$ cat config.mk
export PLATFORM = asap7
export DESIGN_NAME = z_track_decoder
export DESIGN_NICKNAME = d
export VERILOG_FILES = /design/src/rtl/z_track_decoder_pkg.sv /design/src/rtl/z2_sync_detector.sv /design/src/rtl/z_track_decoder.sv
export SDC_FILE = /design/constraint.sdc
export NUM_CORES = 1
export LEC_CHECK = 0
export ABC_AREA = 1
export BUFFER_PORTS_ARGS = -buffer_cell BUFx4_ASAP7_75t_R
export CORE_AREA = 1 1 10 11.1
export CORNER = WC
export CTS_BUF_LIST = BUFx2_ASAP7_75t_R
export DETAILED_ROUTE_END_ITERATION = 6
export DIE_AREA = 0 0 11 12.1
export PLACE_DENSITY_LB_ADDON = 0.3
export SLEW_MARGIN = 20
export SYNTH_ARGS = -nofsm -noshare
export SYNTH_HDL_FRONTEND = slang
export SYNTH_SLANG_ARGS = --single-unit
$ cat constraint.sdc
# times in ps, capacitances in fF
create_clock -name Z1 -period 1095 [get_ports Z1]
set_clock_uncertainty 10 [all_clocks]
set_input_delay 164.25 -clock Z1 [delete_from_list [all_inputs] [get_ports Z1]]
set_output_delay 164.25 -clock Z1 [all_outputs]
set_load 1 [all_outputs]
$ cat src/rtl/z_track_decoder_pkg.sv
// Drum track word geometry, Z2 sync signature and the expected-Z2 pattern shared by decoder and generator.
// Pure definitions: no latency, no flow control.
package z_track_decoder_pkg;

  localparam int WORD_BITS = 40;
  localparam int ADR_BITS  = 7;
  localparam int ADR_START = 32;
  localparam int LOCK_MISS = 2;
  localparam int BITN_W    = 6;
  localparam int MISS_W    = 2;
  localparam int SIG_BITS  = 10;

  localparam logic [BITN_W-1:0]   LAST_BIT  = BITN_W'(WORD_BITS - 1);
  localparam logic [BITN_W-1:0]   ADR_FIRST = BITN_W'(ADR_START);
  localparam logic [BITN_W-1:0]   ADR_LAST  = BITN_W'(ADR_START + ADR_BITS - 1);
  localparam logic [MISS_W-1:0]   MISS_LAST = MISS_W'(LOCK_MISS - 1);
  // Z2 over n=30..39, oldest bit in the MSB
  localparam logic [SIG_BITS-1:0] SYNC_SIG  = 10'b0111000011;

  typedef enum logic {
    HUNT   = 1'b0,
    LOCKED = 1'b1
  } sync_state_e;

  function automatic logic z2_expect(input logic [BITN_W-1:0] n);
    return (n == 6'd31) || (n == 6'd32) || (n == 6'd33) ||
           (n == 6'd38) || (n == 6'd39);
  endfunction

endpackage

$ cat src/rtl/z2_sync_detector.sv
// Z2 framing: hunts for the sync signature, then tracks bit index and drops lock after repeated misses.
// Latency: LOCK rises on the edge sampling n=39; no backpressure (free-running track).
module z2_sync_detector
  import z_track_decoder_pkg::*;
(
  input  logic              Z1,
  input  logic              CLR,
  input  logic              Z2,
  output logic              lock,
  output logic [BITN_W-1:0] bitn,
  output logic              sync_err,
  output logic              drop
);

  sync_state_e         state_q, state_d;
  logic [SIG_BITS-1:0] hist_q, hist_d;
  logic [BITN_W-1:0]   bitn_q, bitn_d;
  logic [MISS_W-1:0]   miss_q, miss_d;
  logic                sync_err_q, sync_err_d;

  always_ff @(posedge Z1 or negedge CLR) begin
    if (!CLR) begin
      state_q    <= HUNT;
      hist_q     <= '0;
      bitn_q     <= '0;
      miss_q     <= '0;
      sync_err_q <= 1'b0;
    end else begin
      state_q    <= state_d;
      hist_q     <= hist_d;
      bitn_q     <= bitn_d;
      miss_q     <= miss_d;
      sync_err_q <= sync_err_d;
    end
  end

  // drop is combinational so the top can suppress the n=39 capture on the same edge
  always_comb begin
    hist_d     = {hist_q[SIG_BITS-2:0], Z2};
    state_d    = state_q;
    bitn_d     = bitn_q;
    miss_d     = miss_q;
    sync_err_d = 1'b0;
    drop       = 1'b0;
    case (state_q)
      HUNT: begin
        if (hist_d == SYNC_SIG) begin
          state_d = LOCKED;
          bitn_d  = '0;
          miss_d  = '0;
        end
      end
      LOCKED: begin
        bitn_d = (bitn_q == LAST_BIT) ? '0 : bitn_q + 6'd1;
        if (Z2 == z2_expect(bitn_q)) begin
          miss_d = '0;
        end else if (miss_q == MISS_LAST) begin
          drop       = 1'b1;
          state_d    = HUNT;
          bitn_d     = '0;
          miss_d     = '0;
          sync_err_d = 1'b1;
        end else begin
          miss_d = miss_q + 2'd1;
        end
      end
      default: state_d = HUNT;
    endcase
  end

  assign lock     = (state_q == LOCKED);
  assign bitn     = bitn_q;
  assign sync_err = sync_err_q;

endmodule

$ cat src/rtl/z_track_decoder.sv
// Drum Z2/Z3 receiver: rebuilds the sector address per word and flags sequence, framing and sync faults.
// Latency: ADR/ADR_VALID one Z1 edge after address bit 6 (n=38); no backpressure (free-running track).
module z_track_decoder
  import z_track_decoder_pkg::*;
(
  input  logic                Z1,
  input  logic                CLR,
  input  logic                Z2,
  input  logic                Z3,
  output logic [ADR_BITS-1:0] ADR,
  output logic                ADR_VALID,
  output logic                LOCK,
  output logic [BITN_W-1:0]   BITN,
  output logic                SEQ_ERR,
  output logic                FRAME_ERR,
  output logic                SYNC_ERR
);

  logic                drop;
  logic                in_adr;
  logic                adr_end;
  logic                have_prev;
  logic [ADR_BITS-1:0] shreg;

  z2_sync_detector u_sync (
    .Z1       (Z1),
    .CLR      (CLR),
    .Z2       (Z2),
    .lock     (LOCK),
    .bitn     (BITN),
    .sync_err (SYNC_ERR),
    .drop     (drop)
  );

  assign in_adr  = LOCK && (BITN >= ADR_FIRST) && (BITN <= ADR_LAST);
  assign adr_end = LOCK && (BITN == LAST_BIT) && !drop;

  always_ff @(posedge Z1 or negedge CLR) begin
    if (!CLR) begin
      shreg     <= '0;
      ADR       <= '0;
      ADR_VALID <= 1'b0;
      SEQ_ERR   <= 1'b0;
      FRAME_ERR <= 1'b0;
      have_prev <= 1'b0;
    end else begin
      ADR_VALID <= 1'b0;
      SEQ_ERR   <= 1'b0;
      FRAME_ERR <= LOCK && Z3 && !in_adr;
      // LSB arrives first, so it ends up in bit 0 after seven shifts
      if (in_adr)
        shreg <= {Z3, shreg[ADR_BITS-1:1]};
      if (drop) begin
        have_prev <= 1'b0;
      end else if (adr_end) begin
        ADR       <= shreg;
        ADR_VALID <= 1'b1;
        SEQ_ERR   <= have_prev && (shreg != ADR + 7'd1);
        have_prev <= 1'b1;
      end
    end
  end

endmodule

### Word-level counts from Yosys, hierarchy flattened

Index checks and enable logic that the tools add are counted.

* input port bits: 4
* ROM bits: 0
* logic and storage cells: 65
* output and inout port bits: 18
* bits in writable memories: 0
* bits in latches: 0
* memories: 0
* bits in registers: 37

* div/mod/pow operators: 0
* multiplexer cells: 22
* order comparisons: 2
* add/sub/neg operators: 3
* $mul: 0
* equality and inequality tests: 10
* bitwise gates (word level): 2
* reduce and logical (&&, ||, !) cells: 15
* shift operators: 0

Operators by type and width (number)
* $eq 6x6->1 const B: 4
* $mux 6: 4
* $mux 1: 12
* $pmux 6 s2: 1
* $eq 10x9->1 const B: 1
* $add 7x1->7 const B: 1
* $logic_and 1x1->1: 7
* $ne 7x7->1: 1
* $add 6x1->6 const B: 1
* $eq 6x5->1 const B: 1
* $ge 6x6->1 const B: 1
* $le 6x6->1 const B: 1
* $mux 2: 3
* $logic_or 1x1->1: 4
* $pmux 2 s2: 1
* $add 2x1->2 const B: 1
* $eq 2x1->1 const B: 1
* $logic_not 1->1: 2
* $ne 2x1->1 const B: 1
* $not 1->1: 2
* $pmux 1 s2: 1
* $reduce_and 2->1: 1
* $reduce_bool 2->1: 1
* $eq 1x1->1: 1

### Logic depth before layout (Yosys ltp)

Gate-level depths: netlist of the first run.

* depth after elaboration: 12
* depth in mapped cells: 10
* gate-level depth less buffers: 9

### By module

From an unflattened synthesis of the first run, not the netlist that was laid out.

* cell total of the unflattened synthesis: 216
* area, all modules: 31.332 sq um

Modules (own cells, without submodules)
* z_track_decoder: instances 1, cells each 112, seq. area each 6.823 sq um, area each 16.067 sq um
* z2_sync_detector: instances 1, cells each 104, seq. area each 7.203 sq um, area each 15.265 sq um

### Worst setup path before layout of the first run

OpenSTA, ideal clock, no wires.

* kind: register to register
* from: reg u_sync.bitn_q[2], in the netlist u_sync.bitn[2]
* to: reg shreg[6]
* cell stages (with the launch flop): 7
* period minus slack after synthesis: 422.1 ps
* slack: 672.9 ps
* path buffers: 2
* data required time: 1051.0 ps
* data arrival time: 378.0 ps
* library setup time: 34.0 ps
* cell sequence: DFFASRHQNx1 -> NOR3x1 -> OR4x1 -> BUFx3 -> BUFx3 -> NAND2x1 -> OA21x2

* word-level cells in the longest chain between the ends: 3
* elaborated cells on any way between the ends: 4
* those cells by class: order compare (2); reduce/logical (2)

RTL lines
* from (decl): line z2_sync_detector.sv:17 `logic [BITN_W-1:0] bitn_q, bitn_d;`
* from (signal assigned): line z2_sync_detector.sv:31 `bitn_q <= bitn_d;`
* $ge 6x6->1: line z_track_decoder.sv:35 `assign in_adr = LOCK && (BITN >= ADR_FIRST) && (BITN <= ADR_LAST);`
* $logic_and 1x1->1: line z_track_decoder.sv:35
* $logic_and 1x1->1 (*): line z_track_decoder.sv:35
* to (signal assigned): line z_track_decoder.sv:52 `shreg <= {Z3, shreg[ADR_BITS-1:1]};`
* to (decl): line z_track_decoder.sv:23 `logic [ADR_BITS-1:0] shreg;`

Mark *: on every way between the ends. The rest lies on a longest branch, timed or not.
A chain may end at the register's enable or synchronous reset.

### Worst setup path in the final report of the first run

* from: reg u_sync.bitn_q[1], in the netlist u_sync.bitn[1]
* to: reg have_prev

* word-level cells in the longest chain between the ends: 11
* elaborated cells on any way between the ends: 17
* those cells by class: eq/ne (6); mux (3); reduce/logical (8)

RTL lines
* $eq 6x5->1 / $eq 6x6->1 (equally long branches): line z_track_decoder_pkg.sv:26 `return (n == 6'd31) || (n == 6'd32) || (n == 6'd33) ||`
* $logic_or 1x1->1 (3 in series): line z_track_decoder_pkg.sv:26
* $logic_or 1x1->1: line z_track_decoder_pkg.sv:27 `(n == 6'd38) || (n == 6'd39);`
* $eq 1x1->1: line z2_sync_detector.sv:55 `if (Z2 == z2_expect(bitn_q)) begin`
* $mux 1: line z2_sync_detector.sv:55
* $mux 1: line z2_sync_detector.sv:45 `case (state_q)`
* $logic_not 1->1: line z_track_decoder.sv:36 `assign adr_end = LOCK && (BITN == LAST_BIT) && !drop;`
* $logic_and 1x1->1: line z_track_decoder.sv:36
* $reduce_bool 2->1 (no line)
* to (signal assigned): line z_track_decoder.sv:45 `have_prev <= 1'b0;`
* to (signal assigned): line z_track_decoder.sv:54 `have_prev <= 1'b0;`
* to (signal assigned): line z_track_decoder.sv:59 `have_prev <= 1'b1;`
* to (decl): line z_track_decoder.sv:22 `logic have_prev;`

Several ways; a longest one is shown, not always the timed one.

==> results of run 1 <==
## flip-flops by register name (all words and copies together) (netlist names), 2 cells and up
signal,cells
u_sync.hist_q,9
u_sync.miss_q,2
ADR,7
shreg,7
u_sync.bitn,6
## where the power goes
group / internal (mW) / switching, mW / leakage [nW]
clock: 0.00449 / 0.0106 / 7.54
combinational: 0.0131 / 0.0132 / 272
sequential: 0.0272 / 0.00565 / 78.5
## synthesized netlist by cell type, drive strengths merged
master      n  share of area
AND2        4          0.012
AND3        4          0.012
AND4        2         0.0068
AO21        8          0.023
AOI21      11          0.043
BUF         7          0.027
DFFASRHQN  37           0.47
INV        43          0.067
NAND2      21          0.077
NAND3       8          0.043
NOR2       18          0.054
NOR3        2          0.011
OA21        1         0.0034
OAI21      14          0.054
OAI22       4          0.019
OR3         1         0.0029
OR4         2         0.0068
TIEHI       1         0.0015
XNOR2       3          0.016
XOR2       10          0.054
## per-layer routing
layer / share of wire / GRT usage / up-vias
M1: - / - / 691
M2: 0.41 / 0.09886 / 976
M5: 0.027 / 0.01328 / 0
M3: 0.52 / 0.09228 / 50
M7: 0 / 0 / -
M6: 0 / 0 / 0
M4: 0.046 / 0.01474 / 15
## stage by stage
stage                     cells  cell area (µm²)
final                       333            35.65
after global routing        333            35.65
after CTS                   333            35.65
after detailed placement    325            35.08
after global placement      325            35.08
after floorplan             237            31.59
## cell type report
class	count	area, µm²	area share
Clock buffer	5	0.3645	0.01022
Clock inverter	3	0.2041	0.005726
Inverter	43	1.997	0.05603
Multi-Input combinational cell	113	13.14	0.3685
Sequential cell	37	14.03	0.3935
Tap cell	74	2.158	0.06053
Tie cell	37	1.618	0.04540
Timing Repair Buffer	21	2.143	0.06012
## kinds of logic after synthesis
family	count (synthesis)	synth area share
xor gates and xnor gates	13	0.06994
and+or+nand+nor	62	0.2244
other	1	0.001457
AOI/OAI and AO/OA	38	0.1433
buffers and inverters	50	0.09373
DFF	37	0.4672
## path summary, 6_finish.rpt
kind | from | end | slack, ps | depth (start not counted)
setup / recovery | u_sync.bitn[1] | have_prev | 582 | 8
hold / removal | u_sync.hist_q[6] | u_sync.hist_q[7] | 54 | 1
setup reg to reg | u_sync.bitn[1] | have_prev | 582 | 8
hold reg to reg | u_sync.hist_q[6] | u_sync.hist_q[7] | 54 | 1
max in group asynchronous | CLR | u_sync.hist_q[0] | 942 | 1
min in group asynchronous | CLR | ADR[3] | 89 | 1
==> qor.yml, run 1 <==
start_util: 0.3352
cts_tree: "built"
cp_max_fo: 10
gp_congestion: 0.5205
rsz0062_at_grt: "no"
dp_worst_setup_slack_ps: 589.1
diodes: 0
critPathLaunchType: "flop"
first_pass_iters: 3
hpwl_um: 354.9
total_power_mw: 0.07464
cp_data_required_time_ps: 1137
setup_viol: 0
vias: 1732
max_stage_delay_ps: 140
drtIter0Drc: 25
cp_slowest_cell: "DFFASRHQNx1"
cpMostUsedCell: "AOI21x1"
routed_wl_um: 452
numCtsBuffers: 5
row_count: 37
final_layout_size_suffix_gt1_frac: 0.2355
htreeDepth: 2
grt_max_degree: 38
crit_chain: "NOR2x1 > NAND2x1 > OAI21x1 > AOI21x1 > NOR2x1 > AOI21x1 > NAND2x2 > AOI21x1"
tns_ps: 0
dieWidth_um: 11
clk_latency_ps: 80
clkTransAtPathRegs_ps: 56
portBuffers: 21
postCtsSetupBuffers: 0
maxCapViolations: 0
io-pin-count: 22
leakagePower_nw: 357.9
path_buf_inv: 0
cp-end-kind: "flop"
area_growth_pct: 18.75
hold_slack_ps: 54.44
slew_headroom: 0.3462
core_area_um2: 89.55
cts_resized: 0
wl_m3_um: 234
grt_pass1_vias: 1681
final_max_slew_viol_count: 0
hold_violations: 0
yosys_warnings: 1
cts_buffer_depth: 2
hp-class: "flop to flop"
hold_buffers: 0
fin_util: 0.3981
worst_pin_slew_ps: 209.2
power_density_nw_per_um2: 2094
yosys.cell_types.count: 27
status: "finished clean"
avgSynthCellArea_um2: 0.1494
netlist_area_um2: 30.02
critPathKind: "flop to flop"
finalCritPeriodShare: 0.4682
syn_inst: 201
synth_seq_area_share: 0.4672
wl_m4_um: 21
dieArea_um2: 133.1
wl_m2_um: 184
worstPathArrival_ps: 554
final_antenna_net_count: 0
fmax_mhz: 1950
root_buffer: "BUFx2"
wire_per_inst_um: 1.357
fillers: 476
final_cell_mix: "DFFASRHQNx1, TIEHIx1, INVx1"
drc: 0
setup_ws_ps: 582.3
nets: 262
fin_crit_ps: 512.7
worst_ir_drop_vdd_v: 0.0008103
die_y_um: 12.10
cts.sink_count: 37
cp_top_family: "compound AO/OA/AOI/OAI gates"
track_usage: 0.04493
grt_overflow: 0
yosys_register_bits: 37
grt_first_pass_wirelength_um: 778
via_per_inst: 5.201
Note: power is estimated with default switching activity, not from simulation.
==> inputs of run 2 (changes only) <==
==> constraint.sdc (replaced) <==
# times in ps, capacitances in fF
create_clock -name Z1 -period 540 [get_ports Z1]
set_clock_uncertainty 10 [all_clocks]
set_input_delay 81 -clock Z1 [delete_from_list [all_inputs] [get_ports Z1]]
set_output_delay 81 -clock Z1 [all_outputs]
set_load 1 [all_outputs]
==> run 2 against run 1 <==
  * Flip-flop and latch count unchanged
  * Critical path depth up 1
  * Clock power up 93%
  * Non-clock buffer count up 1
  * Combinational power up 100%
  * Largest power group unchanged
  * Wire length down 0.44%
  * Clock-buffer cell count up 1
  * Fmax up 2.3%
==> qor.yml, run 2 (synthesized netlist as in run 1, its figures left out) <==
clk_latency_ps: 77  # was 80 ps
grt_overflow: 0  # unchanged
worstPathArrival_ps: 542  # was 554 ps
first_pass_iters: 4  # was 3
top_regs: "u_sync.hist_q (9), ADR (7), shreg (7)"  # unchanged
clkTransAtPathRegs_ps: 51  # was 56 ps
maxCapViolations: 0  # unchanged
cp_data_required_time_ps: 581  # was 1137 ps
area_growth_pct: 18.75  # unchanged
crit_chain: "NOR2x1 > NAND2x1 > OAI21x1 > AOI21x1 > NOR2x1 > AOI21x1 > BUFx2 > NAND3x1 > NAND2x2"  # was NOR2x1 > NAND2x1 > OAI21x1 > AOI21x1 > NOR2x1 > AOI21x1 > NAND2x2 > AOI21x1
dieArea_um2: 133.1  # unchanged
hp-start: "Z2"  # was u_sync.hist_q[6]
routed_wl_um: 450  # was 452 µm
via_per_inst: 5.186  # was 5.201
core_area_um2: 89.55  # unchanged
worstSetupStartpoint: "u_sync.bitn[1]"  # unchanged
start_util: 0.3352  # unchanged
die_y_um: 12.10  # unchanged
vias: 1727  # was 1,732
final_max_slew_viol_count: 0  # unchanged
hold_slack_ps: 7.064  # was 54.44 ps
postCtsSetupBuffers: 0  # unchanged
final_antenna_net_count: 0  # unchanged
largest_register: "u_sync.hist_q"  # unchanged
hpwl_um: 354.3  # was 354.9 µm
nets: 263  # was 262
leakagePower_nw: 358.8  # was 357.9 nW
diodes: 0  # unchanged
final_cell_mix: "DFFASRHQNx1, TIEHIx1, INVx1"  # unchanged
cts_buffer_depth: 2  # unchanged
rsz0062_at_grt: "no"  # unchanged
largest_reg_flops: 9  # unchanged
critPathLaunchType: "flop"  # unchanged
slew_headroom: 0.3656  # was 0.3462
finalCritPeriodShare: 0.9282  # was 0.4682
row_count: 37  # unchanged
htreeDepth: 2  # unchanged
hold_buffers: 0  # unchanged
critPathKind: "flop to flop"  # unchanged
drc: 0  # unchanged
track_usage: 0.04493  # unchanged
cts_resized: 0  # unchanged
setup_viol: 0  # unchanged
gp_congestion: 0.5161  # was 0.5205
power_density_nw_per_um2: 4201  # was 2094 nW/µm²
io-pin-count: 22  # unchanged
dp_cells: 326  # was 325
cts.sink_count: 37  # unchanged
numCtsBuffers: 5  # unchanged
grt_pass1_vias: 1747  # was 1,681
cp_max_fo: 7  # was 10
worst_ir_drop_vdd_v: 0.001386  # was 0.0008103 V
grt_max_degree: 38  # unchanged
stdcell_count: 333  # unchanged
wire_per_inst_um: 1.351  # was 1.357 µm
reg2reg_from: "u_sync.bitn[1]"  # unchanged
cts_tree: "built"  # unchanged
cp_top_family: "simple AND/OR/NAND/NOR gates"  # was compound AO/OA/AOI/OAI gates
dieWidth_um: 11  # unchanged
hp-class: "input pin to flop"  # was flop to flop
cp-end-kind: "flop"  # unchanged
root_buffer: "BUFx2"  # unchanged
drtIter0Drc: 14  # was 25
cp_slowest_cell: "DFFASRHQNx1"  # unchanged
max_stage_delay_ps: 139  # was 140 ps
final_layout_size_suffix_gt1_frac: 0.2355  # unchanged
hold_violations: 0  # unchanged
fin_crit_ps: 501.2  # was 512.7 ps
fmax_mhz: 1995  # was 1950 MHz
worst_pin_slew_ps: 203.0  # was 209.2 ps
path_buf_inv: 1  # was 0
tns_ps: 0  # unchanged
grt_first_pass_wirelength_um: 788  # was 778 µm
status: "finished clean"  # unchanged
portBuffers: 21  # unchanged
-- run 2: cell count changes in the layout (fill, tap and decap cells not counted) --
cell	delta
BUFx2	+2
INVx3	-2
-- run 2: metrics by stage --
stage	setup WS (ps)	area, µm²	utilization	power [mW]
4_1_cts	36.48	35.65	0.3981	0.1512
3_5_place_dp	44.70	35.15	0.3925	0.1226
3_3_place_gp	54.72	35.15	0.3925	0.1224
5_1_grt	10.42	35.65	0.3981	0.1569
6_report	38.75	35.65	0.3981	0.1498
2_1_floorplan	117.9	31.59	-	0.1112
-- run 2: path summary, 6_finish.rpt --
| path | endpoint | slack, ps | cells after the start |
|---|---|---|---|
| setup / recovery | ADR[3] | 39 | 9 |
| hold / removal | u_sync.hist_q[0] | 7 | 1 |
| max in group asynchronous | u_sync.hist_q[3] | 469 | 1 |
| min in group asynchronous | shreg[0] | 8 | 1 |
| hold reg to reg | u_sync.hist_q[6] | 54 | 1 |
| setup reg to reg | ADR[3] | 39 | 9 |
-- run 2: layout make-up --
type | count | area, µm²
Fill cell | 459 | 53.90
Sequential cell | 37 | 14.03
Multi-Input combinational cell | 113 | 13.14
Timing Repair Buffer | 22 | 2.216
Tap cell | 74 | 2.158
Inverter | 43 | 1.997
Tie cell | 37 | 1.618
Clock buffer | 6 | 0.4374
Clock inverter | 1 | 0.05832
-- run 2: per-layer routing --
metal	vias to the layer above	routed length [µm]	GRT usage
M2	958	180	0.09803
M5	0	13	0.01328
M6	0	0	0
M7	-	0	0
M3	57	230	0.09342
M4	20	25	0.01414
M1	692	-	-
-- run 2: where the power goes --
| part | internal, mW | switching (mW) |
|---|---|---|
| Clock | 0.00922 | 0.0199 |
| Combinational | 0.0267 | 0.0267 |
| Sequential | 0.0552 | 0.0117 |
| Total | 0.0912 | 0.0582 |
==> inputs of run 3 (changes only) <==
--- a/config.mk
+++ b/config.mk
@@ -5,13 +5,12 @@
 export SDC_FILE = /design/constraint.sdc
 export NUM_CORES = 1
 export LEC_CHECK = 0
-export ABC_AREA = 1
 export BUFFER_PORTS_ARGS = -buffer_cell BUFx4_ASAP7_75t_R
-export CORE_AREA = 1 1 10 11.1
+export CORE_AREA = 1 1 9.5 10.6
 export CORNER = WC
 export CTS_BUF_LIST = BUFx2_ASAP7_75t_R
 export DETAILED_ROUTE_END_ITERATION = 6
-export DIE_AREA = 0 0 11 12.1
+export DIE_AREA = 0 0 10.5 11.6
 export PLACE_DENSITY_LB_ADDON = 0.3
 export SLEW_MARGIN = 20
 export SYNTH_ARGS = -nofsm -noshare
==> run 3 against run 2 <==
  * Critical path depth decreased by 2
  * Cell area decreased by 5.6%
  * Synthesized cell count decreased by 10%
  * Die area decreased by 8.5%
  * Area after synthesis decreased by 10%
  * Total power decreased by 16%
  * Final cell count decreased by 3.9%
==> qor.yml, run 3 <==
status: "finished clean"  # unchanged
maxCapViolations: 0  # unchanged
track_usage: 0.04914  # was 0.04493
start_util: 0.3394  # was 0.3352
grt_max_degree: 38  # unchanged
r2r_cells: 7  # was 9
clk_latency_ps: 79  # was 77 ps
portBuffers: 21  # unchanged
wire_per_inst_um: 1.416  # was 1.351 µm
finalCritPeriodShare: 0.9247  # was 0.9282
critPathLaunchType: "flop"  # unchanged
dieArea_um2: 121.8  # was 133.1 µm²
leakagePower_nw: 376.4  # was 358.8 nW
largest_register: "u_sync.hist_q"  # unchanged
synth-async-reset-ratio: 1.000  # unchanged
row_count: 35  # was 37
power_switching_mw: 0.04597  # was 0.05824 mW
power_density_nw_per_um2: 3735  # was 4201 nW/µm²
io-pin-count: 22  # unchanged
wl_m3_um: 235  # was 230 µm
avgSynthCellArea_um2: 0.1501  # was 0.1494 µm²
cts_tree: "built"  # unchanged
crit_chain: "OR3x1 > OR4x1 > NAND2x1 > OA211x2 > BUFx3 > AND4x1 > AO221x1"  # was NOR2x1 > NAND2x1 > OAI21x1 > AOI21x1 > NOR2x1 > AOI21x1 > BUFx2 > NAND3x1 > NAND2x2
worstPathArrival_ps: 542  # about the same
postCtsSetupBuffers: 0  # unchanged
fin_util: 0.4227  # was 0.3981
via_per_inst: 5.591  # was 5.186
synth_most_common_cell: "DFFASRHQNx1"
fin_crit_ps: 499.3  # was 501.2 ps
fmax_mhz: 2003  # was 1995 MHz
yosys.area.top_type: "DFFASRHQNx1"  # unchanged
yosys_register_bits: 37  # unchanged
ys.flop_type: "DFFASRHQNx1"  # unchanged
routed_wl_um: 453  # was 450 µm
yosys_warnings: 1  # unchanged
hold_violations: 0  # unchanged
yosys.cell_types.count: 29  # was 27
final_cell_mix: "DFFASRHQNx1, TIEHIx1, INVx1"  # unchanged
largest_reg_flops: 9  # unchanged
final_layout_size_suffix_gt1_frac: 0.3000  # was 0.2355
hpwl_um: 346.1  # was 354.3 µm
worst_pin_slew_ps: 129.8  # was 203.0 ps
grt_overflow: 0  # unchanged
hp-class: "input pin to asynchronous set/reset pin"  # was input pin to flop
cts.sink_count: 37  # unchanged
root_buffer: "BUFx2"  # unchanged
tns_ps: 0  # unchanged
reg2reg_from: "u_sync.bitn[2]"  # was u_sync.bitn[1]
synthTopCellsByArea: "DFFASRHQNx1, INVx1, XNOR2x2"  # was DFFASRHQNx1, OAI21x1, INVx1
pwr-share-seq: 0.444  # was 0.447
synth_top_area_frac: 0.5192  # was 0.4672
netSwitchingFraction: 0.3658  # was 0.3889
netlist_area_um2: 27.02  # was 30.02 µm²
top_regs: "u_sync.hist_q (9), ADR (7), shreg (7)"  # unchanged
synth_common_cells: "DFFASRHQNx1, INVx1, AO21x1"  # was DFFASRHQNx1, INVx1, NOR2x1
cp_data_required_time_ps: 583  # was 581 ps
drtIter0Drc: 57  # was 14
slew_headroom: 0.5943  # was 0.3656
final_antenna_net_count: 0  # unchanged
clockPowerShare: 0.240  # was 0.194
cp_max_fo: 11  # was 7
comb_power_share: 0.316  # was 0.359
worst_ir_drop_vdd_v: 0.0009720  # was 0.001386 V
die_y_um: 11.60  # was 12.10 µm
worstReg2RegEnd: "u_sync.bitn[4]"  # was ADR[3]
area_growth_pct: 24.55  # was 18.75%
drc: 0  # unchanged
cts_resized: 0  # unchanged
wl_m4_um: 38  # was 25 µm
vias: 1789  # was 1,727
synth_seq_area_share: 0.5192  # was 0.4672
core_area_um2: 79.61  # was 89.55 µm²
setup_viol: 0  # unchanged
gp_congestion: 0.5301  # was 0.5161
wl_m2_um: 168  # was 180 µm
nets: 253  # was 263
r2r_slack_ps: 41  # was 39 ps
cp_slowest_cell: "DFFASRHQNx1"  # unchanged
dieWidth_um: 10.50  # was 11 µm
final_max_slew_viol_count: 0  # unchanged
p_int_mw: 0.07933  # was 0.09117 mW
htreeDepth: 2  # unchanged
syn_inst: 180  # was 201
diodes: 0  # unchanged
cts_buffer_depth: 2  # unchanged
critPathKind: "flop to flop"  # unchanged
grt_first_pass_wirelength_um: 775  # was 788 µm
clkTransAtPathRegs_ps: 55  # was 51 ps
max_stage_delay_ps: 113  # was 139 ps
first_pass_iters: 2  # was 4
cp-end-kind: "flop"  # unchanged
rsz0062_at_grt: "no"  # unchanged
numCtsBuffers: 5  # unchanged
grt_pass1_vias: 1707  # was 1,747
run 3: cell count changes after synthesis, sizes merged, moves of 8 or more:
cell	previous run	this run
NAND2	21	6
NOR2	18	5
OAI21	14	2
INV	43	35
NAND3	8	0
OA21	1	9
XOR2	10	2
run 3: kinds of logic (layout without fill, tap and decap cells):
group | after synthesis | after routing | synth area share
XOR/XNOR | 10 | 10 | 0.05936
buffers and inverters | 39 | 73 | 0.07178
AND/OR/NAND/NOR | 51 | 51 | 0.1797
other | 1 | 37 | 0.001619
flip-flops | 37 | 37 | 0.5192
AO/OA/AOI/OAI | 42 | 42 | 0.1684
run 3: how the worst max path moves through the flow:
stage	slack [ps]	to	from
after CTS	44	u_sync.bitn[4]	u_sync.bitn[1]
after global routing	29	u_sync.bitn[4]	u_sync.bitn[2]
final	41	u_sync.bitn[4]	u_sync.bitn[2]
after floorplan	30	ADR[3]	u_sync.bitn[1]
after detailed placement	50	u_sync.bitn[4]	u_sync.bitn[2]
after global placement	56	u_sync.bitn[4]	u_sync.bitn[2]
run 3: stage by stage:
step                      instance area [µm²]  hold slack [ps]  total power, mW  setup WS [ps]  instances
after floorplan                         28.59            42.75          0.08462          29.84        216
after global placement                  33.01            61.87          0.09656          56.28        311
after detailed placement                33.01            61.12          0.09691          50.40        311
after CTS                               33.65            5.417           0.1268          43.70        320
after global routing                    33.65            3.513           0.1314          28.67        320
final                                   33.65            6.575           0.1257          40.65        320
run 3: power groups by stage:
stage	Combinational [mW]	Clock [mW]	Sequential, mW
after CTS	0.0399	0.0311	0.0558
after global placement	0.0394	0	0.0572
after floorplan	0.0264	0	0.0583
final	0.0398	0.0302	0.0558
after detailed placement	0.0396	0	0.0573
after global routing	0.0423	0.0329	0.0562
run 3: timing repair:
item                                    CTS  global route
hold endpoints to repair                  1             0
endpoints found under the setup margin    0             0
hold buffers                              1             0
run 3: final cells by class:
type,count,area (µm²)
multi-input cells,103,11.01
flip-flops and latches,37,14.03
tie cells,37,1.618
clock inverters,3,0.2041
repair buffers,30,2.814
clock buffers,5,0.3645
inverters,35,1.575
fillers,449,45.96
well taps,70,2.041
run 3: metal layers:
metal / GRT usage / part of all wire
M6: 0 / 0
M5: 0.01504 / 0.022
M2: 0.1031 / 0.37
M7: 0 / 0
M3: 0.1015 / 0.52
M4: 0.02019 / 0.084
run 3: critical path: cells and delay by family (launching register included):
family,cells,cell delay [ps]
AO/OA/AOI/OAI,2,98
buffers and inverters,1,52
flip-flops,1,113
AND/OR/NAND/NOR,4,200
